[src/rtl/arith_pkg.sv]
// Shared arithmetic-datapath types and constants for the serial subtractor.
package arith_pkg;

   typedef enum logic {
      IDLE = 1'b0,
      BUSY = 1'b1
   } sub_state_t;

   localparam logic SUB_CARRY_SEED = 1'b1;
   localparam int   DEFAULT_WIDTH  = 8;

endpackage

[src/rtl/serial_sub_cell.sv]
// One-bit full-adder slice; fed with a and ~b it forms one subtract bit.
module serial_sub_cell (
   input  logic a_bit,
   input  logic nb_bit,
   input  logic cin,
   output logic s,
   output logic cout
);

   assign s    = a_bit ^ nb_bit ^ cin;
   assign cout = (a_bit & nb_bit) | (a_bit & cin) | (nb_bit & cin);

endmodule

[src/rtl/serial_subtractor_8.sv]
// Bit-serial a - b, LSB first, one full-adder cell reused over WIDTH cycles.
// Optional signed-overflow output ovf when SERIAL_SUB_OVF_EN is defined.
module serial_subtractor_8
   import arith_pkg::*;
#(
   parameter int WIDTH = DEFAULT_WIDTH
) (
   input  logic             clk,
   input  logic             rst,
   input  logic             start,
   input  logic [WIDTH-1:0] a,
   input  logic [WIDTH-1:0] b,
   output logic             busy,
   output logic             done,
   output logic [WIDTH-1:0] diff,
   output logic             borrow
`ifdef SERIAL_SUB_OVF_EN
   ,
   output logic             ovf
`endif
);

   localparam int CNT_W = $clog2(WIDTH);
   localparam logic [CNT_W-1:0] CNT_LAST = CNT_W'(WIDTH - 1);

   sub_state_t       state_q, state_d;
   logic [WIDTH-1:0] a_sr, b_sr, r_sr, r_nxt;
   logic [CNT_W-1:0] cnt;
   logic             carry;
   logic             s, cout;
   logic             accept, last;

   serial_sub_cell u_cell (
      .a_bit  (a_sr[0]),
      .nb_bit (b_sr[0]),
      .cin    (carry),
      .s      (s),
      .cout   (cout)
   );

   // New sum bit enters at the MSB so after WIDTH shifts R holds the result.
   assign r_nxt = {s, r_sr[WIDTH-1:1]};

   always_comb begin
      state_d = state_q;
      accept  = 1'b0;
      last    = 1'b0;
      case (state_q)
         IDLE: begin
            if (start) begin
               accept  = 1'b1;
               state_d = BUSY;
            end
         end
         BUSY: begin
            if (cnt == CNT_LAST) begin
               last    = 1'b1;
               state_d = IDLE;
            end
         end
         default: state_d = IDLE;
      endcase
   end

   always_ff @(posedge clk or posedge rst) begin
      if (rst) state_q <= IDLE;
      else     state_q <= state_d;
   end

   always_ff @(posedge clk or posedge rst) begin
      if (rst) begin
         a_sr   <= '0;
         b_sr   <= '0;
         r_sr   <= '0;
         cnt    <= '0;
         carry  <= 1'b0;
         busy   <= 1'b0;
         done   <= 1'b0;
         diff   <= '0;
         borrow <= 1'b0;
`ifdef SERIAL_SUB_OVF_EN
         ovf    <= 1'b0;
`endif
      end else begin
         done <= 1'b0;
         if (accept) begin
            a_sr  <= a;
            b_sr  <= ~b;
            r_sr  <= '0;
            carry <= SUB_CARRY_SEED;
            cnt   <= '0;
            busy  <= 1'b1;
         end else if (state_q == BUSY) begin
            a_sr  <= a_sr >> 1;
            b_sr  <= b_sr >> 1;
            r_sr  <= r_nxt;
            carry <= cout;
            cnt   <= last ? '0 : cnt + CNT_W'(1);
            if (last) begin
               diff   <= r_nxt;
               borrow <= ~cout;
               done   <= 1'b1;
               busy   <= 1'b0;
`ifdef SERIAL_SUB_OVF_EN
               // carry still holds the carry into the MSB on the final bit
               ovf    <= carry ^ cout;
`endif
            end
         end
      end
   end

endmodule

[config.mk]
export PLATFORM = asap7
export DESIGN_NAME = serial_subtractor_8
export DESIGN_NICKNAME = d
export VERILOG_FILES = /design/src/rtl/arith_pkg.sv /design/src/rtl/serial_sub_cell.sv /design/src/rtl/serial_subtractor_8.sv
export SDC_FILE = /design/constraint.sdc
export NUM_CORES = 1
export LEC_CHECK = 0
export BUFFER_PORTS_ARGS = -buffer_cell BUFx2_ASAP7_75t_R
export CAP_MARGIN = 30
export CORE_ASPECT_RATIO = 0.9
export CORE_MARGIN = 3
export CORE_UTILIZATION = 61
export CORNER = WC
export CTS_CLUSTER_SIZE = 14
export DETAILED_ROUTE_END_ITERATION = 12
export GPL_ROUTABILITY_DRIVEN = 0
export PLACE_DENSITY = 0.84
export SLEW_MARGIN = 20
export SYNTH_ARGS = -nofsm -noshare
export SYNTH_HDL_FRONTEND = slang
export SYNTH_HIERARCHICAL = 1
export SYNTH_MINIMUM_KEEP_SIZE = 0
export SYNTH_SLANG_ARGS = --single-unit
[constraint.sdc]
# times in ps, capacitances in fF
create_clock -name clk -period 910 [get_ports clk]
set_input_delay 91 -clock clk [delete_from_list [all_inputs] [get_ports clk]]
set_output_delay 91 -clock clk [all_outputs]
set_load 2 [all_outputs]
==> flow_summary.json, run 1 <==
{
  "outcome": "finished, final reports clean",
  "post_cts_resized": 0,
  "fp-row-count": 22,
  "synth_common_cells": "DFFASRHQNx1 (39), INVx1 (27), NAND2x1 (19)",
  "grt-ovfl-total": 0,
  "drtIter0Drc": 71,
  "clk_pin_slew_ps": 57,
  "drc": 0,
  "yosysTopAreaCell": "DFFASRHQNx1",
  "fin_nets": 261,
  "intPower_mw": 0.114,
  "synth_most_common_cell": "DFFASRHQNx1",
  "viasPerCell": 6.12,
  "syn-mean-instance-area_sq_um": 0.152,
  "slew_headroom": 0.247,
  "cts_setup_buffers": 0,
  "yosys_warnings": 33,
  "drive_gt1_frac": 0.310,
  "setup_tns_ps": 0,
  "synthDistinctLibCells": 19,
  "htree_levels": 2,
  "clockRootBuffer": "BUFx2",
  "grt_use_total": 0.0373,
  "wl_m3_microns": 219,
  "syn_to_final_growth_pct": 18.5,
  "vias": 1751,
  "fin_crit_sh": 0.573,
  "holdBufCountCts": 0,
  "drtAntennaViolNets": 0,
  "start_util": 0.650,
  "dp_hpwl_microns": 364,
  "p_leak_nw": 267,
  "seq_power_share": 0.444,
  "cts_tree": "done",
  "rsz0062_at_grt": "no",
  "synth_top_area_share": 0.550,
  "fmax_mhz": 1920,
  "synth_top_flop_cell": "DFFASRHQNx1",
  "finalCriticalPeriod_ps": 521,
  "cap_violations": 0,
  "wirelength_microns": 478,
  "cts_buffers": 5,
  "powerDensity_mw_per_mm2": 5650,
  "grt_pass1_vias": 1569,
  "path_max_fanout": 22,
  "ir_drop_v": 0.00196,
  "clockPowerShare": 0.121,
  "yosys-top-cells-area": "DFFASRHQNx1 (55%), OA211x2 (6.9%), NAND2x1 (6.2%)",
  "clock_skew_ps": 8.14,
  "io_pins": 30,
  "switching_power_mw": 0.0660,
  "criticalPathCategory": "reg2reg",
  "combPwrFrac": 0.435,
  "grt_max_degree": 41,
  "worst_pin_slew_ps": 241,
  "fin_hold_ws_ps": 39.5,
  "wl_m4_microns": 52,
  "top_layer": "M5",
  "clk_latency_ps": 80,
  "ys_seq_elements": 39,
  "start_kind": "flop",
  "core_sq_um": 41.4,
  "setup_viol": 0,
  "m2_length_microns": 165,
  "crit_required_ps": 959,
  "endpoint_kind": "flop",
  "slew_violations": 0,
  "arrival_ps": 570,
  "die-area_sq_um": 160,
  "io_buffers": 29,
  "syn-cell-area_sq_um": 26.9,
  "power.share.switching": 0.367,
  "wl_per_cell_microns": 1.67,
  "hold_path_class": "in2async",
  "synth_seq_area_share": 0.550,
  "hold_viol_final": 0,
  "power_mw": 0.180,
  "dr.pass1.iters": 2,
  "grt_first_pass_wirelength_microns": 776,
  "async_flop_share": 1.00,
  "diodes": 0,
  "die_w_microns": 13.0,
  "cts_sinks": 39,
  "syn_inst": 177,
  "die_h_microns": 12.3,
  "cts_buffer_depth": 2
}
[kinds of logic after synthesis]
group / count (synthesis) / share of synthesized area
DFF: 39 / 0.550
other: 1 / 0.00163
AOI/OAI and AO/OA: 55 / 0.221
adders and majority gates: 1 / 0.00759
buffers and inverters: 42 / 0.0889
and+or+nand+nor: 38 / 0.125
xor gates and xnor gates: 1 / 0.00597
[cell type report]
| class | instances | area, sq um |
|---|---|---|
| tap | 44 | 1.28 |
| clock buffer | 6 | 0.539 |
| timing repair buffer | 31 | 2.26 |
| clock inverter | 2 | 0.190 |
| tie | 39 | 1.71 |
| inverter | 30 | 1.43 |
| sequential | 39 | 14.8 |
| fill | 196 | 9.52 |
| multi-input combinational | 95 | 9.67 |
[power groups by stage]
stage | Clock, mW | Sequential [mW] | Combinational, mW
after CTS | 0.0221 | 0.0799 | 0.0794
after floorplan | 0 | 0.0783 | 0.0688
after global routing | 0.0233 | 0.0812 | 0.0833
after detailed placement | 0 | 0.0812 | 0.0789
final | 0.0217 | 0.0798 | 0.0783
after global placement | 0 | 0.0805 | 0.0779
[sequential cells by signal, summed over array words and instances, names as in the netlist]
register  count
a_sr          8
done          1
diff          8
borrow        1
busy          1
cnt           3
b_sr          8
carry         1
r_sr          7
state_q       1
[layout by cell type, fill, tap and decap left out]
| cell type | count |
|---|---|
| FAx1 | 1 |
| AO21x1 | 13 |
| OR4x2 | 1 |
| OA21x2 | 6 |
| BUFx2 | 36 |
| TIEHIx1 | 39 |
| NAND2x1 | 19 |
| OAI21x1 | 6 |
| DFFASRHQNx1 | 39 |
| XOR2x2 | 1 |
| OA211x2 | 16 |
| AND2x2 | 8 |
| OR3x1 | 7 |
| INVx6 | 1 |
| AOI21x1 | 14 |
| AND3x1 | 3 |
| BUFx8 | 1 |
| INVx1 | 26 |
| INVx3 | 5 |
[critical path, stage by stage (launching register included)]
cell	delay, ps
DFFASRHQNx1	144
BUFx2	92
INVx1	85
BUFx2	83
OR3x1	62
OAI21x1	16
[metal layers]
metal  global-route usage  vias up
M5                 0.0185        0
M4                 0.0209       22
M7                      0        -
M1                      -      657
M3                 0.0662       99
M2                 0.0785      973
M6                      0        0
[per-stage QoR]
stage               cells  utilization  setup slack (ps)  instance area (sq um)
floorplan             215            -               590                   28.5
global placement      278        0.752               414                   31.1
detailed placement    278        0.752               402                   31.1
CTS                   286        0.770               391                   31.8
global route          286        0.770               369                   31.9
finish                286        0.770               389                   31.9
[path summary, 6_finish.rpt]
kind                                startpoint             endpoint  slack, ps  cells past startpoint
max                          state_q$_DFF_PP0_  r_sr[5]$_DFFE_PP0P_        389                      5
min                                        rst  b_sr[4]$_DFFE_PP0P_         39                      2
max reg2reg                  state_q$_DFF_PP0_  r_sr[5]$_DFFE_PP0P_        389                      5
min reg2reg                a_sr[2]$_DFFE_PP0P_  a_sr[1]$_DFFE_PP0P_         72                      1
max in group asynchronous                  rst  a_sr[4]$_DFFE_PP0P_        813                      2
min in group clk                          a[7]  a_sr[7]$_DFFE_PP0P_         50                      2
Power figures use the tool's default switching activity.
==> inputs of run 2 (changes only) <==
--- a/config.mk
+++ b/config.mk
@@ -5,16 +5,17 @@
 export SDC_FILE = /design/constraint.sdc
 export NUM_CORES = 1
 export LEC_CHECK = 0
+export ABC_AREA = 1
 export BUFFER_PORTS_ARGS = -buffer_cell BUFx2_ASAP7_75t_R
 export CAP_MARGIN = 30
 export CORE_ASPECT_RATIO = 0.9
 export CORE_MARGIN = 3
-export CORE_UTILIZATION = 61
+export CORE_UTILIZATION = 52
 export CORNER = WC
 export CTS_CLUSTER_SIZE = 14
 export DETAILED_ROUTE_END_ITERATION = 12
 export GPL_ROUTABILITY_DRIVEN = 0
-export PLACE_DENSITY = 0.84
+export PLACE_DENSITY = 0.76
 export SLEW_MARGIN = 20
 export SYNTH_ARGS = -nofsm -noshare
 export SYNTH_HDL_FRONTEND = slang
==> constraint.sdc (replaced) <==
# times in ps, capacitances in fF
create_clock -name clk -period 475 [get_ports clk]
set_input_delay 47.5 -clock clk [delete_from_list [all_inputs] [get_ports clk]]
set_output_delay 47.5 -clock clk [all_outputs]
set_load 2 [all_outputs]
==> flow_summary.json, run 2 <==
{
  "cts_sinks": 39,
  "synth_adder_area_share": 0.00665,
  "r2r-end": "cnt[2]$_DFFE_PP0P_",
  "hold_path_class": "in2async",
  "synthDistinctLibCells": 25,
  "grt_max_degree": 26,
  "cts_buffer_depth": 2,
  "drtAntennaViolNets": 0,
  "setup_viol": 0,
  "dp_hpwl_microns": 381,
  "synth_comb_area_leader": "simple AND/OR/NAND/NOR gates",
  "grt-ovfl-total": 0,
  "post_cts_resized": 0,
  "yosys_warnings": 33,
  "cts_tree": "done",
  "ir_drop_v": 0.00265,
  "cts_buffers": 5,
  "syn_to_final_growth_pct": 18.8,
  "dp.cells": 307,
  "cts_setup_buffers": 0,
  "fin_crit_sh": 0.830,
  "endpoint_kind": "flop",
  "wl_m3_microns": 230,
  "crit_required_ps": 518,
  "clock_skew_ps": 8.14,
  "powerDensity_mw_per_mm2": 9300,
  "setup_tns_ps": 0,
  "cap_violations": 0,
  "worst_pin_slew_ps": 178,
  "drtIter0Drc": 35,
  "viasPerCell": 5.34,
  "post-route-cell-area_sq_um": 36.5,
  "async_flop_share": 1.00,
  "m2_length_microns": 174,
  "yosysTopAreaCell": "DFFASRHQNx1",
  "clk_pin_slew_ps": 51,
  "r2r_slack_ps": 81,
  "vias": 1762,
  "syn_inst": 194,
  "fin_nets": 299,
  "fp-row-count": 26,
  "synth_xor_area_frac": 0,
  "start_util": 0.543,
  "synth_common_cells": "INVx1 (42), DFFASRHQNx1 (39), NAND2x1 (25)",
  "placed_area_sq_um": 34.8,
  "synth_compound_area_frac": 0.162,
  "grt_use_total": 0.0347,
  "grt_pass1_vias": 1812,
  "die_h_microns": 13.3,
  "arrival_ps": 437,
  "slew_violations": 0,
  "slew_headroom": 0.443,
  "final_cell_mix": "BUFx2 (54), INVx1 (41), DFFASRHQNx1 (39), TIEHIx1 (39), NAND2x1 (25)",
  "fin_cells": 330,
  "path_max_fanout": 11,
  "synth_top_area_share": 0.482,
  "wirelength_microns": 494,
  "grt_first_pass_wirelength_microns": 852,
  "p_leak_nw": 296,
  "rsz0062_at_grt": "no",
  "criticalPathCategory": "reg2reg",
  "top_regs": "a_sr: 8 flops, b_sr: 8 flops, diff: 8 flops",
  "synth_seq_area_share": 0.482,
  "synth_most_common_cell": "INVx1",
  "synth_simple_gate_area_share": 0.223,
  "outcome": "finished, final reports clean",
  "die-area_sq_um": 187,
  "wl_per_cell_microns": 1.50,
  "reg2reg_from": "cnt[0]$_DFFE_PP0P_",
  "fillers": 299,
  "diodes": 0,
  "hold_viol_final": 0,
  "clockRootBuffer": "BUFx2",
  "reg2regPathDepth": 4,
  "die_w_microns": 14.1,
  "synth_top_flop_cell": "DFFASRHQNx1",
  "layout_commonest_cell": "BUFx2",
  "top_layer": "M5",
  "core_sq_um": 56.5,
  "io_pins": 30,
  "start_kind": "flop",
  "syn-cell-area_sq_um": 30.7,
  "drive_gt1_frac": 0.324,
  "io_buffers": 29,
  "syn-mean-instance-area_sq_um": 0.158,
  "wl_m4_microns": 65,
  "utilization": 0.645,
  "htree_levels": 2,
  "clk_latency_ps": 76,
  "drc": 0,
  "fmax_mhz": 2540,
  "yosys-top-cells-area": "DFFASRHQNx1 (48%), NAND2x1 (7.1%), AOI22x1 (6.2%)",
  "ys_seq_elements": 39,
  "dr.pass1.iters": 4,
  "finalCriticalPeriod_ps": 394
}
## run 2: cell types whose count changed in the layout (fill, tap and decap cells not counted), moves of 11 or more
cell	before	now
BUFx2	36	54
NAND2x2	0	13
OA211x2	16	0
AO21x1	13	2
AOI22x1	0	13
INVx1	26	41
AOI21x1	14	1
## run 2: how the worst max path moves through the flow
stage,cells past startpoint,start,end,slack [ps]
6_report,4,cnt[0]$_DFFE_PP0P_,cnt[2]$_DFFE_PP0P_,81
5_1_grt,4,cnt[0]$_DFFE_PP0P_,cnt[2]$_DFFE_PP0P_,58
4_1_cts,4,cnt[0]$_DFFE_PP0P_,cnt[2]$_DFFE_PP0P_,75
3_5_place_dp,4,cnt[0]$_DFFE_PP0P_,cnt[2]$_DFFE_PP0P_,84
3_3_place_gp,4,cnt[0]$_DFFE_PP0P_,cnt[2]$_DFFE_PP0P_,96
2_1_floorplan,5,carry$_DFFE_PP0P_,diff[7]$_DFFE_PP0P_,171
## run 2: layer usage
metal  track usage  vias up
M7               0        -
M6               0        0
M5          0.0145        0
M4          0.0235       17
M3          0.0636       69
M2          0.0695      951
M1               -      725
## run 2: worst max-delay path, stage by stage (launching register included)
cell and delay, ps:
DFFASRHQNx1 136, NOR2x1 39, NAND2x1 91, NOR2x1 65
AOI21x1 29
## run 2: cell families (layout without fill, tap and decap cells)
family / after synthesis / after routing
and+or+nand+nor: 59 / 59
AOI/OAI and AO/OA: 38 / 38
adders and majority gates: 1 / 1
other: 1 / 39
buffers and inverters: 56 / 102
DFF: 39 / 39
## run 2: through the flow
stage	setup WS, ps	hold slack (ps)	total power [mW]
after floorplan	171	55.8	0.306
after global placement	96.2	82.9	0.307
after detailed placement	84.0	76.2	0.310
after CTS	75.0	5.53	0.343
after global routing	58.0	4.46	0.357
final	80.7	6.55	0.339
## run 2: timing repair
item                       CTS  global route
hold buffers                17             0
setup endpoints to repair    0             0
hold endpoints to repair    29             0
## run 2: layout make-up
cell class / count / area [sq um] / share of cell area
inverters: 46 / 2.14 / 0.0588
clock buffers: 6 / 0.437 / 0.0120
repair buffers: 50 / 3.85 / 0.106
multi-input cells: 98 / 12.0 / 0.330
tie cells: 39 / 1.71 / 0.0468
well taps: 52 / 1.52 / 0.0416
flip-flops and latches: 39 / 14.8 / 0.406
## run 2: where the power goes
part	switching (mW)	internal, mW	leakage, nW
logic	0.110	0.0654	205
registers	0.0151	0.116	84.9
clock network	0.0220	0.0101	5.66
==> inputs of run 3 (changes only) <==
==> constraint.sdc (replaced) <==
# times in ps, capacitances in fF
create_clock -name clk -period 340 [get_ports clk]
set_input_delay 34 -clock clk [delete_from_list [all_inputs] [get_ports clk]]
set_output_delay 34 -clock clk [all_outputs]
set_load 2 [all_outputs]
==> flow_summary.json, run 3 (synthesis results as in run 2) <==
{
  "top_regs": "a_sr: 8 flops, b_sr: 8 flops, diff: 8 flops",
  "combPwrFrac": 0.523,
  "fmax_mhz": 3020,
  "die_h_microns": 13.3,
  "clockRootBuffer": "BUFx2",
  "grt_first_pass_wirelength_microns": 841,
  "start_kind": "flop",
  "fin_hold_ws_ps": 6.82,
  "grt_use_m2": 0.0734,
  "clk_latency_ps": 80,
  "worst_pin_slew_ps": 176,
  "path_max_fanout": 2,
  "criticalPathCategory": "reg2reg",
  "r2r_slack_ps": 9,
  "hp-start": "b[7]",
  "grtUsagem3": 0.0608,
  "die_w_microns": 14.1,
  "finalCriticalPeriod_ps": 331,
  "endpoint": "diff[7]$_DFFE_PP0P_",
  "ir_drop_v": 0.00363,
  "diodes": 0,
  "cap_violations": 0,
  "cts_buffers": 5,
  "drtIter0Drc": 48,
  "drc": 0,
  "dr.pass1.iters": 3,
  "cts_buffer_depth": 2,
  "htree_levels": 2,
  "slew_violations": 0,
  "drive_gt1_frac": 0.371,
  "critPathLaunch": "carry$_DFFE_PP0P_",
  "setup_viol": 0,
  "final_cell_mix": "BUFx2 (70), INVx1 (41), DFFASRHQNx1 (39), TIEHIx1 (39), NAND2x1 (25)",
  "start_util": 0.543,
  "drtAntennaViolNets": 0,
  "switching_power_mw": 0.213,
  "r2r-end": "diff[7]$_DFFE_PP0P_",
  "dp.cells": 312,
  "reg2regPathDepth": 5,
  "clk_pin_slew_ps": 58,
  "dp_hpwl_microns": 379,
  "multi_input_area_sq_um": 12.0,
  "grt_pass1_vias": 1759,
  "fin_nets": 318,
  "crit_required_ps": 391,
  "fin_cells": 351,
  "top_usage_layer": "M2",
  "reg2reg_from": "carry$_DFFE_PP0P_",
  "syn_to_final_growth_pct": 24.5,
  "hold_path_class": "in2reg",
  "slew_headroom": 0.449,
  "vias": 1920,
  "grt_max_degree": 40,
  "grt_use_total": 0.0349,
  "layout_commonest_cell": "BUFx2",
  "wirelength_microns": 520,
  "rsz0062_at_grt": "yes",
  "die-area_sq_um": 187,
  "fp-row-count": 26,
  "core_sq_um": 56.5,
  "io_buffers": 29,
  "fillers": 301,
  "fin_crit_sh": 0.974,
  "wl_per_cell_microns": 1.48,
  "outcome": "finished, final reports clean",
  "cts_sinks": 39,
  "cts_tree": "done",
  "powerDensity_mw_per_mm2": 13300,
  "clock_skew_ps": 8.98,
  "hold_viol_final": 0,
  "arrival_ps": 382,
  "register_area_sq_um": 14.8,
  "clockPowerShare": 0.126,
  "power.share.switching": 0.419,
  "endpoint_kind": "flop",
  "p_leak_nw": 324,
  "intPower_mw": 0.295,
  "viasPerCell": 5.47,
  "grt_use_m4": 0.0267,
  "grt-ovfl-total": 0,
  "io_pins": 30,
  "seq_power_share": 0.351
}
run 3: cell types whose count changed in the layout (fill, tap and decap cells not counted), sizes merged:
cell,before,now
BUF,56,76
INV,46,47
run 3: layer usage:
metal | wire (microns) | part of all wire
M5 | 20 | 0.038
M7 | 0 | 0
M6 | 0 | 0
M4 | 77 | 0.15
M3 | 244 | 0.47
M2 | 178 | 0.34
run 3: power groups by stage:
stage / Combinational, mW / Sequential [mW] / Clock, mW
after floorplan: 0.245 / 0.182 / 0
after detailed placement: 0.260 / 0.184 / 0
after global placement: 0.257 / 0.183 / 0
after global routing: 0.283 / 0.181 / 0.0683
final: 0.266 / 0.179 / 0.0643
after CTS: 0.264 / 0.180 / 0.0655
run 3: how the worst min path moves through the flow:
stage	endpoint	slack [ps]	depth (start not counted)
6_report	b_sr[7]$_DFFE_PP0P_	7	4
5_1_grt	b_sr[7]$_DFFE_PP0P_	1	4
4_1_cts	a_sr[1]$_DFFE_PP0P_	0.4	4
3_5_place_dp	a_sr[7]$_DFFE_PP0P_	70	2
3_3_place_gp	a_sr[7]$_DFFE_PP0P_	70	2
2_1_floorplan	a_sr[0]$_DFFE_PP0P_	42	2
run 3: worst max-delay path, stage by stage, from the launching register on:
cell	delay, ps
DFFASRHQNx1	112
INVx1	29
FAx1	94
INVx3	25
NAND3x1	20
NAND2x1	21
run 3: repair_timing:
| item | in CTS | in global routing |
|---|---|---|
| setup buffers | 0 | 1 |
| hold endpoints to repair | 17 | 44 |
| hold buffers | 24 | 6 |
| setup endpoints to repair | 0 | 7 |
| resized for setup | 0 | 0 |
run 3: area by class of cell:
type / count / share of cell area
Clock buffer: 7 / 0.0195
Clock inverter: 1 / 0.00191
Inverter: 46 / 0.0565
Multi-Input combinational cell: 98 / 0.315
Sequential cell: 39 / 0.387
Tap cell: 52 / 0.0397
Tie cell: 39 / 0.0447
Timing Repair Buffer: 69 / 0.136
run 3: through the flow:
step	total power [mW]	setup TNS (ps)	area, sq um	utilization	setup slack [ps]
2_1_floorplan	0.427	0	32.3	-	35.9
3_3_place_gp	0.440	0	35.1	0.621	22.8
3_5_place_dp	0.444	0	35.1	0.621	15.3
4_1_cts	0.510	0	37.7	0.667	7.28
5_1_grt	0.532	-4.43	38.2	0.676	-4.43
6_report	0.509	0	38.2	0.676	8.96
